==> src/rtl/lr_col_merge.sv <==
// lr_col_merge
//
// Joins separate left and right 32-bit pixel streams into one interleaved
// LR stream. Each input word holds four 8-bit pixels (P0 in [31:24] down to
// P3 in [7:0]). Every word is decimated horizontally by two, and the two
// surviving pixels of each side are packed as {R0, L0, R1, L1}. Decimation
// either keeps the even pixels (C_DECIM_AVG = 0) or averages each pixel pair
// with a truncating 9-bit sum (C_DECIM_AVG = 1).
//
// A two-state machine keeps the streams frame-aligned:
//   SYNC : each input independently drops words whose tuser = 0 and holds a
//          word whose tuser = 1. Once both inputs hold a tuser word, the
//          machine moves to RUN. No word is consumed on that transition.
//   RUN  : words are consumed strictly in pairs. A tuser disagreement
//          consumes nothing and returns to SYNC. A tlast disagreement still
//          emits the pair, with tlast = L | R, and returns to SYNC. Both cases
//          set the sticky err_desync flag and bump the saturating err_count.
//
// Handshake semantics (all three streams): a word moves on a rising aclk
// edge where tvalid and tready are both high. A producer holding tvalid high
// keeps tdata/tlast/tuser stable until that edge. The input treadys may
// depend on the input tvalids. m_axis_lr_tvalid comes straight from a
// register and never depends on any tready.
//
// Ports
//   aclk, aresetn           clock (rising edge), async active-low reset
//   s_axis_l_*              left input stream (tdata/tvalid/tready/tlast/tuser)
//   s_axis_r_*              right input stream
//   m_axis_lr_*             interleaved output stream
//   err_desync              sticky alignment-error flag, cleared by reset only
//   err_count               alignment-error count, saturates at 255
//   dbg_state               current FSM state (0 = SYNC, 1 = RUN)
//
// Only a 32-bit data width is supported; the lane layout is fixed at four
// 8-bit pixels.

module lr_col_merge #(
  parameter int C_AXIS_LR_TDATA_WIDTH = 32,
  parameter int C_DECIM_AVG           = 0
) (
  input  logic                             aclk,
  input  logic                             aresetn,

  input  logic [C_AXIS_LR_TDATA_WIDTH-1:0] s_axis_l_tdata,
  input  logic                             s_axis_l_tvalid,
  output logic                             s_axis_l_tready,
  input  logic                             s_axis_l_tlast,
  input  logic                             s_axis_l_tuser,

  input  logic [C_AXIS_LR_TDATA_WIDTH-1:0] s_axis_r_tdata,
  input  logic                             s_axis_r_tvalid,
  output logic                             s_axis_r_tready,
  input  logic                             s_axis_r_tlast,
  input  logic                             s_axis_r_tuser,

  output logic [C_AXIS_LR_TDATA_WIDTH-1:0] m_axis_lr_tdata,
  output logic                             m_axis_lr_tvalid,
  input  logic                             m_axis_lr_tready,
  output logic                             m_axis_lr_tlast,
  output logic                             m_axis_lr_tuser,

  output logic                             err_desync,
  output logic [7:0]                       err_count,
  output logic                             dbg_state
);

  typedef enum logic {
    ST_SYNC = 1'b0,
    ST_RUN  = 1'b1
  } state_t;

  state_t state, state_nxt;

  // Reduce one pixel pair to a single pixel. The first argument is the even
  // (more significant) pixel, which is the one kept in non-averaging mode.
  function automatic logic [7:0] decim(input logic [7:0] a, input logic [7:0] b);
    logic [8:0] sum;
    sum = {1'b0, a} + {1'b0, b};
    if (C_DECIM_AVG != 0) decim = sum[8:1];
    else                  decim = a;
  endfunction

  logic [C_AXIS_LR_TDATA_WIDTH-1:0] packed_word;

  assign packed_word = {decim(s_axis_r_tdata[31:24], s_axis_r_tdata[23:16]),
                        decim(s_axis_l_tdata[31:24], s_axis_l_tdata[23:16]),
                        decim(s_axis_r_tdata[15:8],  s_axis_r_tdata[7:0]),
                        decim(s_axis_l_tdata[15:8],  s_axis_l_tdata[7:0])};

  logic out_free;
  logic both_valid;
  logic user_mis;
  logic last_mis;
  logic fire;
  logic err_evt;

  // The output register can accept a new word when it is empty or when its
  // current word leaves on this same edge, so no bubble is inserted.
  assign out_free   = ~m_axis_lr_tvalid | m_axis_lr_tready;
  assign both_valid = s_axis_l_tvalid & s_axis_r_tvalid;
  assign user_mis   = both_valid & (s_axis_l_tuser ^ s_axis_r_tuser);
  assign last_mis   = both_valid & ~user_mis & (s_axis_l_tlast ^ s_axis_r_tlast);

  always_comb begin
    state_nxt       = state;
    s_axis_l_tready = 1'b0;
    s_axis_r_tready = 1'b0;
    fire            = 1'b0;
    err_evt         = 1'b0;
    case (state)
      ST_SYNC: begin
        // Drop anything that is not a frame start; hold a frame start.
        s_axis_l_tready = ~(s_axis_l_tvalid & s_axis_l_tuser);
        s_axis_r_tready = ~(s_axis_r_tvalid & s_axis_r_tuser);
        if (s_axis_l_tvalid & s_axis_l_tuser & s_axis_r_tvalid & s_axis_r_tuser)
          state_nxt = ST_RUN;
      end
      ST_RUN: begin
        if (user_mis) begin
          // One side is at a frame start and the other is not: consume
          // nothing and let SYNC drain the lagging side.
          err_evt   = 1'b1;
          state_nxt = ST_SYNC;
        end else if (both_valid && out_free) begin
          fire            = 1'b1;
          s_axis_l_tready = 1'b1;
          s_axis_r_tready = 1'b1;
          if (last_mis) begin
            err_evt   = 1'b1;
            state_nxt = ST_SYNC;
          end
        end
      end
      default: state_nxt = ST_SYNC;
    endcase
  end

  always_ff @(posedge aclk or negedge aresetn) begin
    if (!aresetn) state <= ST_SYNC;
    else          state <= state_nxt;
  end

  assign dbg_state = state;

  always_ff @(posedge aclk or negedge aresetn) begin
    if (!aresetn) begin
      m_axis_lr_tvalid <= 1'b0;
      m_axis_lr_tdata  <= '0;
      m_axis_lr_tlast  <= 1'b0;
      m_axis_lr_tuser  <= 1'b0;
    end else if (fire) begin
      m_axis_lr_tvalid <= 1'b1;
      m_axis_lr_tdata  <= packed_word;
      // Equal to L.tlast on a clean join; the OR closes the line on a
      // tlast disagreement.
      m_axis_lr_tlast  <= s_axis_l_tlast | s_axis_r_tlast;
      m_axis_lr_tuser  <= s_axis_l_tuser;
    end else if (m_axis_lr_tready) begin
      m_axis_lr_tvalid <= 1'b0;
    end
  end

  always_ff @(posedge aclk or negedge aresetn) begin
    if (!aresetn) begin
      err_desync <= 1'b0;
      err_count  <= 8'd0;
    end else if (err_evt) begin
      err_desync <= 1'b1;
      if (err_count != 8'hFF) err_count <= err_count + 8'd1;
    end
  end

endmodule

==> config.mk <==
export PLATFORM = ihp-sg13g2
export DESIGN_NAME = lr_col_merge
export DESIGN_NICKNAME = d
export VERILOG_FILES = /design/src/rtl/lr_col_merge.sv
export SDC_FILE = /design/constraint.sdc
export NUM_CORES = 1
export LEC_CHECK = 0
export BUFFER_PORTS_ARGS = -buffer_cell sg13g2_buf_2
export CAP_MARGIN = 20
export CORE_MARGIN = 18
export CORE_UTILIZATION = 25
export DETAILED_ROUTE_END_ITERATION = 7
export SYNTH_ARGS = -nofsm -noshare
export SYNTH_HDL_FRONTEND = slang
export SYNTH_SLANG_ARGS = --single-unit
==> constraint.sdc <==
create_clock -name aclk -period 1.06 [get_ports aclk]
set_input_delay 0.212 -clock aclk [delete_from_list [all_inputs] [get_ports aclk]]
set_output_delay 0.212 -clock aclk [all_outputs]
set_load 0.005 [all_outputs]
# After elaboration in Yosys (flattened, before gate mapping)
# Index checks and enable logic that the tools add are counted.
# Widths: inputs -> output; s select.
dict set report op_classes {
  shifts 0
  muxes 16
  multipliers 0
  eq_ne 1
  n_lt_le_gt_ge 0
  n_bitwise 17
  div_mod_pow 0
  n_reduce_logical 3
  addsub 1
}
# operator n
set ops {}
lappend ops {{$mux 1} 13}
lappend ops {{$add 8x1->8 const B} 1}
lappend ops {{$and 1x1->1} 8}
lappend ops {{$ne 8x8->1 const B} 1}
lappend ops {{$pmux 1 s2} 3}
lappend ops {{$not 1->1} 5}
lappend ops {{$or 1x1->1} 2}
lappend ops {{$reduce_and 2->1} 1}
lappend ops {{$reduce_bool 2->1} 1}
lappend ops {{$xor 1x1->1} 2}
lappend ops {{$logic_and 1x1->1} 1}
dict set report totals {
  ram_bits 0
  in_bits 73
  latchBits 0
  output_inout_bits 47
  wordCells 45
  ff_bits 45
  rom_bits 0
  mem_count 0
}

# Logic depth before layout (Yosys ltp)
# Gate-level depths: netlist of run 1.
dict set report logic_depth {
  ltp_word 10
  depth_mapped 6
  ltp_nobuf 4
}

# Worst setup path after synthesis of run 1
# OpenSTA, ideal clock, no wires.
dict set report synth_timing {
  path_type {reg2out}
  start {register state, in the netlist dbg_state}
  end {output s_axis_l_tready}
  t_arrival_ns 0.769
  path_stages_with_launch 6
  required_time_ns 0.848
  path_slack_ns 0.079
  path_buffers 2
  cell_sequence {dfrbpq_1 > nand3_1 > nor3_1 > buf_4 > buf_8 > or2_1}
}
dict set report synth_via {
  elab_chain_len 2
}
# item line_no
set synth_lines {}
lappend synth_lines {{start: declaration} 72} ;# state_t state, state_nxt;
lappend synth_lines {{start signal: assignment} 140} ;# else state <= state_nxt;
lappend synth_lines {{$not 1->1} n/a}
lappend synth_lines {{$pmux 1 s2 (*)} 110} ;# case (state)
lappend synth_lines {{end: declaration} 46} ;# output logic s_axis_l_tready,
# Every way passes the cells marked *; elsewhere a longest branch is shown, timed or not.

# Worst setup path in the final report of run 1
# Ends and elaborated chain as after synthesis.

==> run summary, run 1 <==
Clock Skew: 0.004501 ns
Post-Route WL: 7685 um
clock transition at the registers of the reported paths: 0.05 ns
critical-path cell list: nand3_1 -> nor3_2 -> buf_8 -> or2_1 -> buf_2
max incr delay on CP: 0.19 ns
RSZ-0062 raised after global routing: true
violated checks: setup timing
reg2reg setup slack: -0.06 ns
io pins: 120
Req. time, crit path: 0.85 ns
maximum VDD drop: 16.03 mV
pre-CTS WS: -0.1103 ns
die area: 23600 um^2
P&R area growth vs syn: 38.14%
Min Hold Slack: 0.1643 ns
most common cell after layout, fill and taps aside: buf_2
number of global-route vias before repair: 1647
initial drt markers: 56
design area: 4777 um^2
Max stage delay cell, worst path: dfrbpq_2
PortBufs: 87
min-delay worst type: in2reg
Die Height: 153.6 um
Initial DRT Pass Iterations: 4
CTS Buf Count: 9
Setup TNS: -0.8149 ns
routability cong.: 0.5221
max-fanout violation count: 0
Yosys top cell area share: 63.75%
Num Clock Sinks: 45
Reg area: 2206 um^2
Pins Over Slew Limit: 0
sequential share of the synthesized area: 63.75%
initial core utilization: 26.04%
routed vias/inst: 5.402
endpoint class of the critical path: output pin
ANT nets after route: 0
Max-Cap Viols: 0
residual DRC count: 0
syn avg cell area: 24.53 um^2
Fmax achieved: 877.0 MHz
post-synth cell types: 22
Final nets: 343
GR Overflow Total: 0
Arrival @ worst endpoint: 0.93 ns
CTS Buffer Depth: 2
most frequent cells in the layout: buf_2, dfrbpq_1, mux2_1, buf_1, inv_1
Final Hold Fails: 0
clock root buffer: buf_4
relative slew slack: 91.28%
DIE WIDTH: 153.6 um
post-route minimum period: 1.140 ns
Final period util: 107.6%
total power draw: 5.043 mW
TritonCTS clock tree: done
setup ws final: -0.08025 ns
clock latency on the worst-skew pair: 0.23 ns
Core ar.: 13280 um^2
area leader, netlist: dfrbpq_1
share of cells above drive strength 1: 42.07%
Cell Area, Placed: 4489 um^2
Final Setup Violations: 28
leakage power figure: 561.1 nW
worst path bufs/invs: 2
main area contributors after synthesis: dfrbpq_1, mux2_1, o21ai_1
# diodes: 0
hold-fix buffers at CTS: 0
critical path startpoint category: flop
WS Path Type: reg2out
Well-Tap Cells: 0
status: complete, but fails checks
Ys Warns: 1
Worst Path Max Fanout: 3
Mapped Nets: 214
Metal4 WL: 81 um
synthesis-stage register bit count: 45
routed wl Metal3: 3626 um
global-route wire length before repair: 11510 um
Metal2 Wirelength: 3977 um
Fillers: 853
Top delay family on crit path: simple AND/OR/NAND/NOR gates
# H-tree levels: 3
initial antenna violation count: 0
row cnt: 30
PwrDens: 1056 nW/um^2
Routed WL per cell: 28.36 um
area of the multi-input gates: 1136 um^2
hpwl dp: 5991 um
measured slew at the worst slew-check pin: 0.2187 ns
Cell Area, Synth: 3458 um^2
Syn Inst Count: 141
GRT Total Usage: 4.565%
DR vias: 1464
largest net degree at the start of global routing: 9
flip-flops by register name, indices dropped and copies added (netlist names):
register,flops
m_axis_lr_tuser,1
m_axis_lr_tdata,32
m_axis_lr_tvalid,1
m_axis_lr_tlast,1
dbg_state,1
err_desync,1
err_count,8
repair_timing:
action	CTS	global route
setup buffers	4	2
pin swaps	4	0
setup endpoints to repair	2	44
endpoints found under the hold margin	0	0
gates resized for setup	6	8
per-stage QoR:
step	std cells	utilization, %
floorplan	141	-
global placement	256	33.80
detailed placement	256	33.80
CTS	272	35.41
global route	271	35.97
finish	271	35.97
routing by layer:
| layer | GRT usage, % | vias up | share of wire (%) |
|---|---|---|---|
| Metal2 | 11.24 | 656 | 52 |
| Metal3 | 7.464 | 18 | 47 |
| Metal1 | - | 790 | - |
| Metal5 | 0 | - | 0 |
| Metal4 | 0 | 0 | 1.1 |
cells by family (layout without fill, tap and decap cells):
family / count (synthesis) / in the layout / synth area share [%]
and+or+nand+nor: 27 / 27 / 7.240
xor gates and xnor gates: 5 / 5 / 2.099
buffers and inverters: 14 / 144 / 4.145
muxes: 36 / 36 / 18.89
AOI/OAI and AO/OA: 14 / 14 / 3.881
DFF: 45 / 45 / 63.75
synthesized netlist by cell type, drive strengths merged:
cell	number
xnor2	2
nor4	4
buf	5
nand3	1
nor2b	1
nand2b	2
inv	9
xor2	3
dfrbpq	45
or2	2
nand2	5
a22oi	1
mux2	36
nor2	3
o21ai	9
nor3	4
nand4	4
a21oi	4
or4	1
final timing paths:
path,cells after the start,endpoint,from
worst max register to register,6,m_axis_lr_tdata[1],dbg_state
max in group asynchronous,3,m_axis_lr_tdata[9],aresetn
worst min register to register,2,err_desync,err_desync
min in group asynchronous,1,m_axis_lr_tdata[15],aresetn
worst max-delay path,5,s_axis_l_tready,dbg_state
worst min-delay path,2,m_axis_lr_tdata[4],s_axis_l_tdata[12]
layout make-up:
type | count | area share (%)
Inverter | 9 | 1.025
Multi-Input combinational cell | 82 | 23.78
Timing Repair Buffer | 123 | 25.94
Sequential cell | 45 | 46.18
Clock inverter | 3 | 0.3418
Clock buffer | 9 | 2.735
power breakdown:
group | switching [mW] | total (mW) | internal, mW
sequential | 0.194 | 3.28 | 3.09
combinational | 0.390 | 1.06 | 0.667
clock | 0.382 | 0.703 | 0.321
(Power assumes the default switching activity.)
==> inputs of run 2 (changes only) <==
ABC_AREA = 1   (was not set)
==> run 2 against run 1 <==
  * The run still ends with setup timing unresolved
  * Area after synthesis is 1.0% higher
  * Critical path depth is 2 higher
  * Maximum frequency is 2.6% higher
  * Critical endpoint is now s_axis_r_tready
  * Largest power group unchanged
==> run summary, run 2 <==
total power draw: 4.295 mW (-15%)
Crit path top cell by count: nor2_2
# H-tree levels: 3 (unchanged)
Worst setup endpoint: s_axis_r_tready
RR Startpoint: m_axis_lr_tvalid
Cell Area, Synth: 3493 um^2 (+1.0%)
share of cells above drive strength 1: 41.32% (-0.75 points)
routability cong.: 0.5041 (-3.4%)
Yosys top cell area share: 63.12% (-0.63 points)
Pins Over Slew Limit: 0 (unchanged)
ANT nets after route: 0 (unchanged)
Routed WL per cell: 26.74 um (-5.7%)
clock transition at the registers of the reported paths: 0.05 ns (about the same)
io pins: 120 (unchanged)
Clock Skew: 0.003937 ns (-0.0005645 ns)
GRT Total Usage: 4.450% (-0.11 points)
TritonCTS clock tree: done
RSZ-0062 raised after global routing: true
die area: 23780 um^2 (+0.76%)
max incr delay on CP: 0.19 ns (about the same)
DIE WIDTH: 154.2 um (+0.38%)
global-route wire length before repair: 11380 um (-1.1%)
Biggest register: m_axis_lr_tdata
Fmax achieved: 899.9 MHz (+2.6%)
clock root buffer: buf_4
R2R depth: 8 (+2)
post-synth cell types: 18 (-18%)
Well-Tap Cells: 0 (unchanged)
number of global-route vias before repair: 1597 (-3.0%)
status: complete, but fails checks
pre-CTS WS: -0.04258 ns (+0.06773 ns)
main area contributors after synthesis: dfrbpq_1, mux2_1, nand2_1
Core ar.: 13780 um^2 (+3.8%)
Metal2 Wirelength: 4548 um (+14%)
Max stage delay cell, worst path: dfrbpq_2
initial core utilization: 25.35% (-0.69 points)
CTS Buf Count: 9 (unchanged)
residual DRC count: 0 (unchanged)
WS Path Type: reg2out
Final Hold Fails: 0 (unchanged)
PortBufs: 87 (unchanged)
Regs by FF count: m_axis_lr_tdata: 32 flops, err_count: 8 flops
most common cell after layout, fill and taps aside: buf_2
CTS Buffer Depth: 2 (unchanged)
measured slew at the worst slew-check pin: 0.2380 ns (+0.01938 ns)
# diodes: 0 (unchanged)
most frequent cells in the layout: buf_2, dfrbpq_1, mux2_1, nand2_1, buf_1
PwrDens: 888.5 nW/um^2 (-16%)
commonest cells in the netlist: dfrbpq_1, mux2_1, nand2_1
P&R area growth vs syn: 38.39%
Final period util: 104.8% (-2.7 points)
Final Setup Violations: 2 (-93%)
Mapped Nets: 232 (+8.4%)
critical path depth: 7 (+2)
violated checks: setup timing
GR Overflow Total: 0 (unchanged)
synthesis-stage register bit count: 45 (unchanged)
hpwl dp: 6071 um (+1.3%)
critical-path cell list: inv_2 -> nor2_2 -> nor2_2 -> nand3_1 -> buf_8 -> nand2b_1 -> buf_2
Main synth FF type: dfrbpq_1
worst path bufs/invs: 3 (+1)
Worst Path Max Fanout: 3 (unchanged)
Final nets: 360 (+5.0%)
cell with the most instances after synthesis: dfrbpq_1
maximum VDD drop: 6.936 mV (-57%)
Max-Cap Viols: 0 (unchanged)
routed vias/inst: 5.101 (-5.6%)
syn avg cell area: 21.97 um^2 (-10%)
Syn Inst Count: 159 (+13%)
critical path startpoint category: flop
Layout Utilization: 35.08% (-0.89 points)
min-delay worst type: in2reg
reg2reg end: m_axis_lr_tdata[15]
endpoint class of the critical path: output pin
Num Clock Sinks: 45 (unchanged)
CP startpoint: m_axis_lr_tvalid
relative slew slack: 90.51% (-0.77 points)
Setup TNS: -0.09779 ns (+0.7171 ns)
Top delay family on crit path: simple AND/OR/NAND/NOR gates
Ys Warns: 1 (unchanged)
DR vias: 1469 (+0.34%)
Post-Route WL: 7702 um (+0.22%)
setup ws final: -0.05122 ns (+0.02903 ns)
initial antenna violation count: 0 (unchanged)
largest net degree at the start of global routing: 9 (unchanged)
clock latency on the worst-skew pair: 0.23 ns (about the same)
post-route minimum period: 1.111 ns (-0.02903 ns)
Metal4 WL: 5 um (-94%)
max-fanout violation count: 0 (unchanged)
Initial DRT Pass Iterations: 4 (unchanged)
leakage power figure: 583.3 nW (+3.9%)
row cnt: 31 (+3.3%)
routed wl Metal3: 3148 um (-13%)
reg2reg setup slack: 0.01 ns (+0.07 ns)
sequential share of the synthesized area: 63.12% (-0.63 points)
area leader, netlist: dfrbpq_1
Arrival @ worst endpoint: 0.90 ns (-0.03 ns)
Req. time, crit path: 0.85 ns (about the same)
initial drt markers: 50 (-11%)
max FFs per register: 32 (unchanged)
Die Height: 154.2 um (+0.38%)
run 2: changes by cell type after synthesis, sizes merged, moves of 3 or more:
cell,delta
nand2,+20
nand3,+9
o21ai,-8
nor2,+7
nor4,-4
mux2,-3
run 2: layout make-up:
cell class | instances | area (um^2)
Clock buffer | 9 | 130.6
Clock inverter | 3 | 16.33
Fill cell | 903 | 8947
Inverter | 10 | 56.25
Multi-Input combinational cell | 100 | 1210
Sequential cell | 45 | 2208
Timing Repair Buffer | 121 | 1212
run 2: power breakdown:
part | total, mW | switching (mW) | internal (mW)
logic | 0.674 | 0.243 | 0.432
clock network | 0.694 | 0.373 | 0.320
registers | 2.93 | 0.135 | 2.79
total | 4.29 | 0.751 | 3.54
run 2: worst min-delay path by stage:
stage | start | endpoint | slack [ns] | depth (start not counted)
2_1_floorplan | err_desync | err_desync | 0.27 | 1
3_3_place_gp | err_desync | err_desync | 0.27 | 1
3_5_place_dp | err_desync | err_desync | 0.28 | 1
4_1_cts | s_axis_r_tdata[26] | m_axis_lr_tdata[26] | 0.14 | 2
5_1_grt | s_axis_r_tdata[26] | m_axis_lr_tdata[26] | 0.13 | 2
6_report | s_axis_r_tdata[12] | m_axis_lr_tdata[12] | 0.17 | 2
run 2: cell families after synthesis:
group	synth area share, %
AOI/OAI and AO/OA	1.039
xor gates and xnor gates	2.909
buffers and inverters	2.545
DFF	63.12
muxes	17.14
and+or+nand+nor	13.25
run 2: per-layer routing:
layer	GRT usage [%]	share of wire (%)
Metal4	0	0.065
Metal5	0	0
Metal3	6.383	41
Metal2	12.12	59
run 2: stage by stage:
stage	std cells	instance area [um^2]	hold slack, ns
2_1_floorplan	159	3493	0.2709
3_3_place_gp	265	4505	0.2737
3_5_place_dp	265	4505	0.2799
4_1_cts	283	4766	0.1444
5_1_grt	288	4834	0.1285
6_report	288	4834	0.1653
run 2: repair_timing:
item,4_1_cts,5_1_grt
setup endpoints to repair,2,40
setup buffers,6,7
gates resized for setup,10,6
hold buffers,0,0
pin swaps,1,1
==> inputs of run 3 (changes only) <==
CORE_ASPECT_RATIO = 1.75   (was not set)
==> run 3 against run 2 <==
  * The flow now finishes without violations
  * Via count increased by 1.0%
  * Clock power grew 53%
  * Sequential power is essentially flat
  * Routed wire length increased by 1.4%
  * Largest cell class unchanged
==> run summary, run 3 (synthesis results as in run 2) <==
worst path bufs/invs: 3 (unchanged)
Arrival @ worst endpoint: 0.79 ns (-0.11 ns)
Comb power frac: 14.6% (-1.1 points)
initial drt markers: 60 (+20%)
WS Path Type: reg2out
most common cell after layout, fill and taps aside: buf_2
DIE WIDTH: 125.4 um (-19%)
most frequent cells in the layout: buf_2, dfrbpq_1, mux2_1, nand2_1, buf_1
RSZ-0062 raised after global routing: true
DR vias: 1484 (+1.0%)
TritonCTS clock tree: done
residual DRC count: 0 (unchanged)
max FFs per register: 32 (unchanged)
Top delay family on crit path: simple AND/OR/NAND/NOR gates
critical path startpoint category: flop
GRT Total Usage: 4.650% (+0.20 points)
# H-tree levels: 3 (unchanged)
sequential cell fraction of total power: 62.6% (-5.5 points)
Fillers: 891 (-1.3%)
hpwl dp: 6237 um (+2.7%)
routability cong.: 0.5378 (+6.7%)
PortBufs: 87 (unchanged)
endpoint class of the critical path: output pin
measured slew at the worst slew-check pin: 0.2259 ns (-0.01211 ns)
Max stage delay cell, worst path: dfrbpq_2
Fmax achieved: 995.8 MHz (+11%)
row cnt: 41 (+32%)
Num Clock Sinks: 45 (unchanged)
CTS Buffer Depth: 2 (unchanged)
min-delay worst type: in2reg
die area: 24110 um^2 (+1.4%)
routed vias/inst: 5.244 (+2.8%)
largest net degree at the start of global routing: 9 (unchanged)
Pint: 3.862 mW (+9.0%)
Metal4 WL: 123 um (+2400%)
P&R area growth vs syn: 37.61%
PwrDens: 971.2 nW/um^2 (+9.3%)
Cell Area, Placed: 4456 um^2 (-1.1%)
io pins: 120 (unchanged)
Pins Over Slew Limit: 0 (unchanged)
global-route wire length before repair: 11640 um (+2.3%)
clock root buffer: buf_8
status: finished, final reports clean
Metal2 Wirelength: 4314 um (-5.1%)
Regs by FF count: m_axis_lr_tdata: 32 flops, err_count: 8 flops
Well-Tap Cells: 0 (unchanged)
GR Overflow Total: 0 (unchanged)
Final Hold Fails: 0 (unchanged)
Final Setup Violations: 0 (-2)
Post-Route WL: 7811 um (+1.4%)
number of global-route vias before repair: 1608 (+0.69%)
Die Height: 192.4 um (+25%)
critical-path cell list: inv_2 -> nor2_2 -> nor2_2 -> nand3_1 -> buf_4 -> nand2b_1 -> buf_2
Routed WL per cell: 27.60 um (+3.2%)
clock latency on the worst-skew pair: 0.17 ns (-0.06 ns)
max incr delay on CP: 0.18 ns (about the same)
Setup TNS: 0 ns (+0.09779 ns)
Final period util: 94.74% (-10 points)
clock transition at the registers of the reported paths: 0.03 ns (-0.02 ns)
Core ar.: 13760 um^2 (-0.13%)
share of cells above drive strength 1: 42.76% (+1.4 points)
Final nets: 355 (-1.4%)
routed wl Metal3: 3373 um (+7.1%)
Req. time, crit path: 0.85 ns (about the same)
max-fanout violation count: 0 (unchanged)
Biggest register: m_axis_lr_tdata
Clock Skew: 0.003600 ns (-0.0003365 ns)
switching pwr: 805.9 uW (+7.3%)
Crit path top cell by count: nor2_2
maximum VDD drop: 3.538 mV (-49%)
Clock power frac: 22.7% (+6.5 points)
leakage power figure: 589.6 nW (+1.1%)
post-route minimum period: 1.004 ns (-0.1070 ns)
# diodes: 0 (unchanged)
Min Hold Slack: 0.2267 ns (+0.06143 ns)
initial antenna violation count: 0 (unchanged)
initial core utilization: 25.38% (+0.033 points)
Sw Share: 17.26% (-0.23 points)
relative slew slack: 90.99% (+0.48 points)
Worst Path Max Fanout: 4 (+1)
Max-Cap Viols: 0 (unchanged)
ANT nets after route: 0 (unchanged)
Initial DRT Pass Iterations: 4 (unchanged)
design area: 4806 um^2 (-0.56%)
CTS Buf Count: 9 (unchanged)
## run 3: cell types whose count changed in the layout (fill, tap and decap cells not counted), sizes merged
cell / before / now
buf: 130 / 125
## run 3: what timing repair did
item	CTS	global route
gates resized for setup	1	9
setup endpoints to repair	2	18
pin swaps	1	1
hold buffers	0	0
setup buffers	5	6
## run 3: routing by layer
metal	part of all wire [%]	vias up	global-route usage (%)
Metal1	-	816	-
Metal2	55	648	12.13
Metal3	43	20	7.102
Metal4	1.6	0	0
Metal5	0	-	0
## run 3: power groups by stage
stage	Sequential [mW]	Combinational (mW)	Clock [mW]
final	2.92	0.683	1.06
after global routing	2.96	0.762	1.16
after CTS	2.93	0.703	1.09
after detailed placement	2.95	0.697	0
after global placement	2.94	0.693	0
after floorplan	2.94	0.243	0
## run 3: path summary, 6_finish.rpt
check,depth (start not counted),end,slack (ns),startpoint
worst max-delay path,7,s_axis_r_tready,0.06,m_axis_lr_tvalid
worst min-delay path,2,m_axis_lr_tdata[27],0.23,s_axis_r_tdata[27]
worst max register to register,10,err_count[5],0.08,m_axis_lr_tvalid
worst min register to register,1,err_desync,0.28,err_desync
max in group asynchronous,2,m_axis_lr_tdata[11],0.46,aresetn
min in group asynchronous,1,m_axis_lr_tdata[28],0.30,aresetn
## run 3: layout make-up
class | instances | area (um^2) | share of cell area, %
Sequential cell | 45 | 2208 | 45.94
Multi-Input combinational cell | 100 | 1217 | 25.33
Timing Repair Buffer | 116 | 1096 | 22.80
Clock buffer | 9 | 212.3 | 4.417
Inverter | 10 | 56.25 | 1.170
Clock inverter | 3 | 16.33 | 0.3398
## run 3: metrics by stage
stage               power (mW)  util [%]  setup slack [ns]  std cells
detailed placement       3.642     32.38          -0.03089        260
floorplan                3.185         -           0.01235        159
CTS                      4.725     34.37          0.003692        277
global placement         3.628     32.38         -0.009930        260
finish                   4.668     34.92           0.05576        283
global route             4.880     34.92          -0.04002        283
## run 3: worst register-to-register path, delay by kind of cell (launching register included)
kind / cells / stage delay (ns)
flip-flops: 1 / 0.18
buffers and inverters: 2 / 0.17
AND/OR/NAND/NOR: 8 / 0.51
